## config.mk

```make
export PLATFORM = ihp-sg13g2
export DESIGN_NAME = bit_field_sync
export DESIGN_NICKNAME = d
export VERILOG_FILES = /design/src/rtl/bit_field_pkg.sv /design/src/rtl/bit_field_check.sv /design/src/rtl/bit_field_sync.sv
export SDC_FILE = /design/constraint.sdc
export NUM_CORES = 1
export LEC_CHECK = 0
export ABC_AREA = 1
export BUFFER_PORTS_ARGS = -buffer_cell sg13g2_buf_1
export CAP_MARGIN = 10
export CORE_MARGIN = 20
export CORE_UTILIZATION = 54
export DETAILED_ROUTE_END_ITERATION = 16
export HOLD_SLACK_MARGIN = 0.06
export PLACE_DENSITY = 0.9
export SKIP_LAST_GASP = 1
export SYNTH_ARGS = -nofsm -noshare
export SYNTH_HDL_FRONTEND = slang
export SYNTH_HIERARCHICAL = 1
export SYNTH_SLANG_ARGS = --single-unit
```

## constraint.sdc

```tcl
create_clock -name i_clk -period 3.6 [get_ports i_clk]
set_clock_uncertainty 0.05 [all_clocks]
set_input_delay 0.72 -clock i_clk [delete_from_list [all_inputs] [get_ports i_clk]]
set_output_delay 0.72 -clock i_clk [all_outputs]
set_load 0.02 [all_outputs]
```

## src/rtl/bit_field_pkg.sv

```systemverilog
// Shared types and encodings for the indexed bit-field blocks.
package bit_field_pkg;

  typedef enum logic [1:0] {
    SET = 2'b00,
    CLR = 2'b01,
    TGL = 2'b10,
    TST = 2'b11
  } mode_t;

  typedef enum logic [1:0] {
    IDLE = 2'b00,
    BUSY = 2'b01,
    DONE = 2'b10
  } state_t;

  localparam logic [1:0] MODE_SET = 2'b00;
  localparam logic [1:0] MODE_CLR = 2'b01;
  localparam logic [1:0] MODE_TGL = 2'b10;
  localparam logic [1:0] MODE_TST = 2'b11;

endpackage

```

## src/rtl/bit_field_check.sv

```systemverilog
// Combinational validator for a signed (start, length) field against a BITS-wide word.
module bit_field_check #(
  parameter int BITS = 32
) (
  input  logic [BITS-1:0] i_b,
  input  logic [BITS-1:0] i_l,
  output logic            o_error
);

  // One extra bit so that B + L can never wrap.
  localparam logic signed [BITS:0] LIMIT = (BITS+1)'(BITS);

  logic signed [BITS:0] b_ext;
  logic signed [BITS:0] l_ext;
  logic signed [BITS:0] sum;

  assign b_ext = $signed({i_b[BITS-1], i_b});
  assign l_ext = $signed({i_l[BITS-1], i_l});
  assign sum   = b_ext + l_ext;

  assign o_error = b_ext[BITS]
                || (b_ext >= LIMIT)
                || l_ext[BITS]
                || (l_ext == '0)
                || (sum > LIMIT);

endmodule

```

## src/rtl/bit_field_sync.sv

```systemverilog
// Sequential set/clear/toggle/popcount of a bit field, one bit per clock, with
// valid/ready handshakes on both sides.
module bit_field_sync
  import bit_field_pkg::*;
#(
  parameter int BITS = 32
) (
  input  logic            i_clk,
  input  logic            i_rst_n,
  input  logic            i_valid,
  output logic            o_ready,
  input  logic [1:0]      i_mode,
  input  logic [BITS-1:0] i_arg_A,
  input  logic [BITS-1:0] i_arg_B,
  input  logic [BITS-1:0] i_arg_L,
  output logic            o_valid,
  input  logic            i_ready,
  output logic [BITS-1:0] o_result,
  output logic            o_error
);

  localparam int IW = $clog2(BITS);

  state_t            state_q, state_d;
  mode_t             mode_q, mode_d;
  logic [BITS-1:0]   a_q, a_d;
  logic [BITS-1:0]   work_q, work_d;
  logic [IW-1:0]     b_q, b_d;
  logic [IW-1:0]     last_q, last_d;
  logic [IW-1:0]     cnt_q, cnt_d;
  logic              err_q, err_d;
  logic              ready_q, ready_d;
  logic              valid_q, valid_d;
  logic [BITS-1:0]   result_q, result_d;
  logic              error_q, error_d;

  logic              arg_err;
  logic [IW-1:0]     idx;

  bit_field_check #(.BITS(BITS)) u_check (
    .i_b     (i_arg_B),
    .i_l     (i_arg_L),
    .o_error (arg_err)
  );

  assign idx = b_q + cnt_q;

  always_comb begin
    state_d  = state_q;
    mode_d   = mode_q;
    a_d      = a_q;
    work_d   = work_q;
    b_d      = b_q;
    last_d   = last_q;
    cnt_d    = cnt_q;
    err_d    = err_q;
    result_d = result_q;
    error_d  = error_q;

    case (state_q)
      IDLE: begin
        if (i_valid) begin
          mode_d  = mode_t'(i_mode);
          a_d     = i_arg_A;
          b_d     = i_arg_B[IW-1:0];
          last_d  = i_arg_L[IW-1:0] - IW'(1);
          cnt_d   = '0;
          err_d   = arg_err;
          work_d  = (mode_t'(i_mode) == TST && !arg_err) ? '0 : i_arg_A;
          state_d = BUSY;
        end
      end
      BUSY: begin
        // Illegal requests spend their single cycle here with A untouched.
        if (err_q) begin
          state_d  = DONE;
          result_d = work_q;
          error_d  = 1'b1;
        end else begin
          case (mode_q)
            SET: work_d[idx] = 1'b1;
            CLR: work_d[idx] = 1'b0;
            TGL: work_d[idx] = ~work_q[idx];
            TST: if (a_q[idx]) work_d = work_q + BITS'(1);
            default: work_d = work_q;
          endcase
          cnt_d = cnt_q + IW'(1);
          if (cnt_q == last_q) begin
            state_d  = DONE;
            result_d = work_d;
            error_d  = 1'b0;
          end
        end
      end
      DONE: begin
        if (i_ready) begin
          state_d  = IDLE;
          result_d = '0;
          error_d  = 1'b0;
        end
      end
      default: state_d = IDLE;
    endcase

    ready_d = (state_d == IDLE);
    valid_d = (state_d == DONE);
  end

  always_ff @(posedge i_clk or negedge i_rst_n) begin
    if (!i_rst_n) begin
      state_q  <= IDLE;
      mode_q   <= SET;
      a_q      <= '0;
      work_q   <= '0;
      b_q      <= '0;
      last_q   <= '0;
      cnt_q    <= '0;
      err_q    <= 1'b0;
      ready_q  <= 1'b1;
      valid_q  <= 1'b0;
      result_q <= '0;
      error_q  <= 1'b0;
    end else begin
      state_q  <= state_d;
      mode_q   <= mode_d;
      a_q      <= a_d;
      work_q   <= work_d;
      b_q      <= b_d;
      last_q   <= last_d;
      cnt_q    <= cnt_d;
      err_q    <= err_d;
      ready_q  <= ready_d;
      valid_q  <= valid_d;
      result_q <= result_d;
      error_q  <= error_d;
    end
  end

  assign o_ready  = ready_q;
  assign o_valid  = valid_q;
  assign o_result = result_q;
  assign o_error  = error_q;

endmodule

```

==> results.json <==
{
  "endpoint_kind": "register",
  "path_clk_slew_ns": 0.02,
  "fin_area_um2": 19500,
  "place.gp.congestion": 0.626,
  "synth_area_um2": 16300,
  "dpl-instance-area_um2": 17600,
  "fmax_ghz": 0.276,
  "min_period_ns": 3.62,
  "ctsHtreeMaxLevel": 5,
  "rsz0062_at_grt": "true",
  "io_buffers": 136,
  "instances_no_fill": 1634,
  "worst_slew_pin_slew_ns": 0.372,
  "hold_viol_final": 0,
  "drt_first_pass_iters": 5,
  "core-area_um2": 29600,
  "p_leak_uw": 0.759,
  "path_class": "register to register",
  "synthesis.instances": 1374,
  "post_drt_via_cell_ratio": 6.49,
  "power.share.switching_pct": 36.7,
  "n_antenna_cell": 0,
  "finalCritPeriodShare_pct": 101,
  "io_pins": 137,
  "cts_tree": "built",
  "slowest_stage": "dfrbpq_1",
  "drv_fanout": 1,
  "grt_pass1_vias": 9734,
  "ff2ff_setup_slack_ns": -0.02,
  "p_sw_uw": 2790,
  "cts_hold_buf": 0,
  "start_kind": "register",
  "grt_overflow": 0,
  "tap_cells": 0,
  "internal_power_uw": 4830,
  "dp.final_hpwl_um": 33300,
  "setup_violations": 3,
  "violations": "fanout limit, setup timing",
  "utilization_pct": 65.8,
  "layout_setup_ws_ns": -0.0213,
  "hold_path.class": "register to register",
  "die_y_um": 214,
  "cts_root_buffer": "buf_8",
  "holdPathEnd": "o_result[22]$_DFFE_PN0P_",
  "synth_seq_cells": 118,
  "drc": 0,
  "cts_inserted_buffers": 49,
  "synth.net_count": 1476,
  "timing.rr.start": "cnt_q[3]$_DFFE_PN0P_",
  "wl_per_cell_um": 25.7,
  "whs_path_depth": 2,
  "initial_core_util_pct": 55.3,
  "row_count": 45,
  "layout-drive-gt1-share_pct": 9.79,
  "worst_ep_arrival_time_ns": 3.82,
  "clock_latency_ns": 0.37,
  "syn_avg_cell_area_um2": 11.9,
  "r2r_cells": 27,
  "status": "complete, but fails checks",
  "peakVddDrop_uv": 12800,
  "layout.nets": 1728,
  "die_w_um": 214,
  "grt_pass1_wl_um": 63800,
  "hold_path.startpoint": "o_result[22]$_DFFE_PN0P_",
  "ys.warnings.count": 4,
  "totalWireLength_um": 42000,
  "route.antenna.remaining_nets": 0,
  "p_per_area_nw_per_um2": 392,
  "placed_cells": 1556,
  "worstPathMaxFanout": 5,
  "critPathMostFrequentCell": "nand4_1",
  "required_ns": 3.79,
  "cts_sinks": 118,
  "report.final.slew_viol_count": 0,
  "die_area_um2": 45800,
  "drv_cap": 0,
  "track_usage_pct": 11.9,
  "drt_iter0_markers": 882,
  "seqPwrFrac_pct": 37.9,
  "power.clock.fraction_pct": 24.4,
  "cts_buffer_depth": 3,
  "dr_total_vias": 10600,
  "grt_max_degree": 17,
  "yosysSeqAreaShare_pct": 35.4,
  "pwr-share-comb_pct": 37.7,
  "antenna_found_initial": 0,
  "cp_slowest_stage_delay_ns": 0.20,
  "synthToLayoutAreaGrowth_pct": 19.0,
  "r2r_end": "o_result[29]$_DFFE_PN0P_",
  "synthDistinctLibCells": 32,
  "slew_headroom_pct": 85.2
}
==> synth_stat cells <==
master,number,area [um^2]
mux2_1,5,90.7
buf_8,1,23.6
xnor2_1,20,290
nor2b_2,1,12.7
nand4_1,20,218
nand2b_1,17,154
or2_2,5,54.4
a22oi_1,71,770
nor3_2,6,98.0
buf_2,5,45.4
nand2_2,48,523
a221oi_1,8,116
nor2b_1,10,90.7
nor3_1,29,263
nor2_1,146,1060
a21oi_1,54,490
nor4_1,15,163
inv_4,1,10.9
buf_4,1,14.5
dfrbpq_1,118,5780
nand2_1,298,2160
nand3_1,63,572
buf_1,54,392
nand3b_1,1,12.7
or2_1,5,45.4
o21ai_1,159,1440
nor2_2,6,65.3
and2_1,8,72.6
xor2_1,13,189
inv_2,1,7.26
inv_1,171,931
a21o_1,14,178
==> cell usage in the layout (no fill, tap or decap), types with 33 or more instances in the layout <==
master	netlist	final
nand2_1	298	279
buf_1	54	252
inv_1	171	176
o21ai_1	159	159
nor2_1	146	143
dfrbpq_1	118	113
a22oi_1	71	71
nand2_2	48	67
nand3_1	63	63
a21oi_1	54	53
buf_8	1	33
==> per-stage QoR <==
stage	total power, uW	setup TNS, ns	setup slack (ns)	hold WS, ns
finish	7620	-0.0303	-0.0213	0.242
floorplan	4650	0	0.249	0.216
global placement	5440	-0.104	-0.0275	0.228
CTS	7420	0	0.139	0.242
detailed placement	5540	-1.38	-0.106	0.236
global route	8000	-2.07	-0.175	0.263
==> registers in the layout (all words and copies together), names as in the netlist <==
signal    count
a_q          32
err_q         1
o_result     32
last_q        5
o_ready       1
work_q       32
state_q       2
b_q           5
mode_q        2
o_error       1
cnt_q         5
==> routing by layer <==
metal / global-route usage, % / vias to the layer above / wire length (um)
Metal1: - / 5137 / -
Metal2: 29.9 / 4740 / 19300
Metal3: 18.1 / 726 / 17800
Metal4: 1.26 / 8 / 4800
Metal5: 0 / - / 82
==> critical path, delay by kind of cell, from the launching register on <==
kind | cells | cell delay [ns]
buffers and inverters | 4 | 0.48
flip-flops | 1 | 0.20
XOR/XNOR | 1 | 0.20
AO/OA/AOI/OAI | 1 | 0.08
AND/OR/NAND/NOR | 21 | 2.52
==> power groups by stage <==
stage               registers, uW  logic (uW)  clock network (uW)
global route                 2930        3140                1930
finish                       2890        2880                1860
global placement             2880        2560                   0
CTS                          2880        2690                1860
floorplan                    2800        1850                   0
detailed placement           2890        2650                   0
==> cell families (layout without fill, tap and decap cells) <==
logic type,count (synthesis),in the layout,share of synthesized area (%)
compound gates,306,306,18.3
xor+xnor,33,33,2.93
mux,5,5,0.555
buf+inv,234,494,8.72
simple gates,678,678,34.1
flops,118,118,35.4
==> how the worst max path moves through the flow <==
stage	start	to	slack (ns)	cells past startpoint
floorplan	i_arg_L[0]	work_q[13]$_DFFE_PN0P_	0.25	34
global placement	i_arg_B[0]	work_q[12]$_DFFE_PN0P_	-0.03	31
detailed placement	i_arg_L[1]	work_q[12]$_DFFE_PN0P_	-0.11	31
CTS	cnt_q[1]$_DFFE_PN0P_	o_result[31]$_DFFE_PN0P_	0.14	26
global route	cnt_q[3]$_DFFE_PN0P_	o_result[29]$_DFFE_PN0P_	-0.18	28
finish	cnt_q[3]$_DFFE_PN0P_	o_result[29]$_DFFE_PN0P_	-0.02	27
==> area by class of cell <==
class | instances | area, um^2
inverters | 173 | 958
clock buffers | 49 | 1500
fillers | 1480 | 10100
clock inverters | 10 | 54.4
flip-flops and latches | 118 | 5790
multi-input cells | 1022 | 9220
repair buffers | 262 | 1930
==> timing repair <==
| action | CTS | global route |
|---|---|---|
| setup buffers | 0 | 19 |
| endpoints found under the setup margin | 0 | 27 |
| gates resized for setup | 0 | 39 |
(Power assumes the default switching activity.)
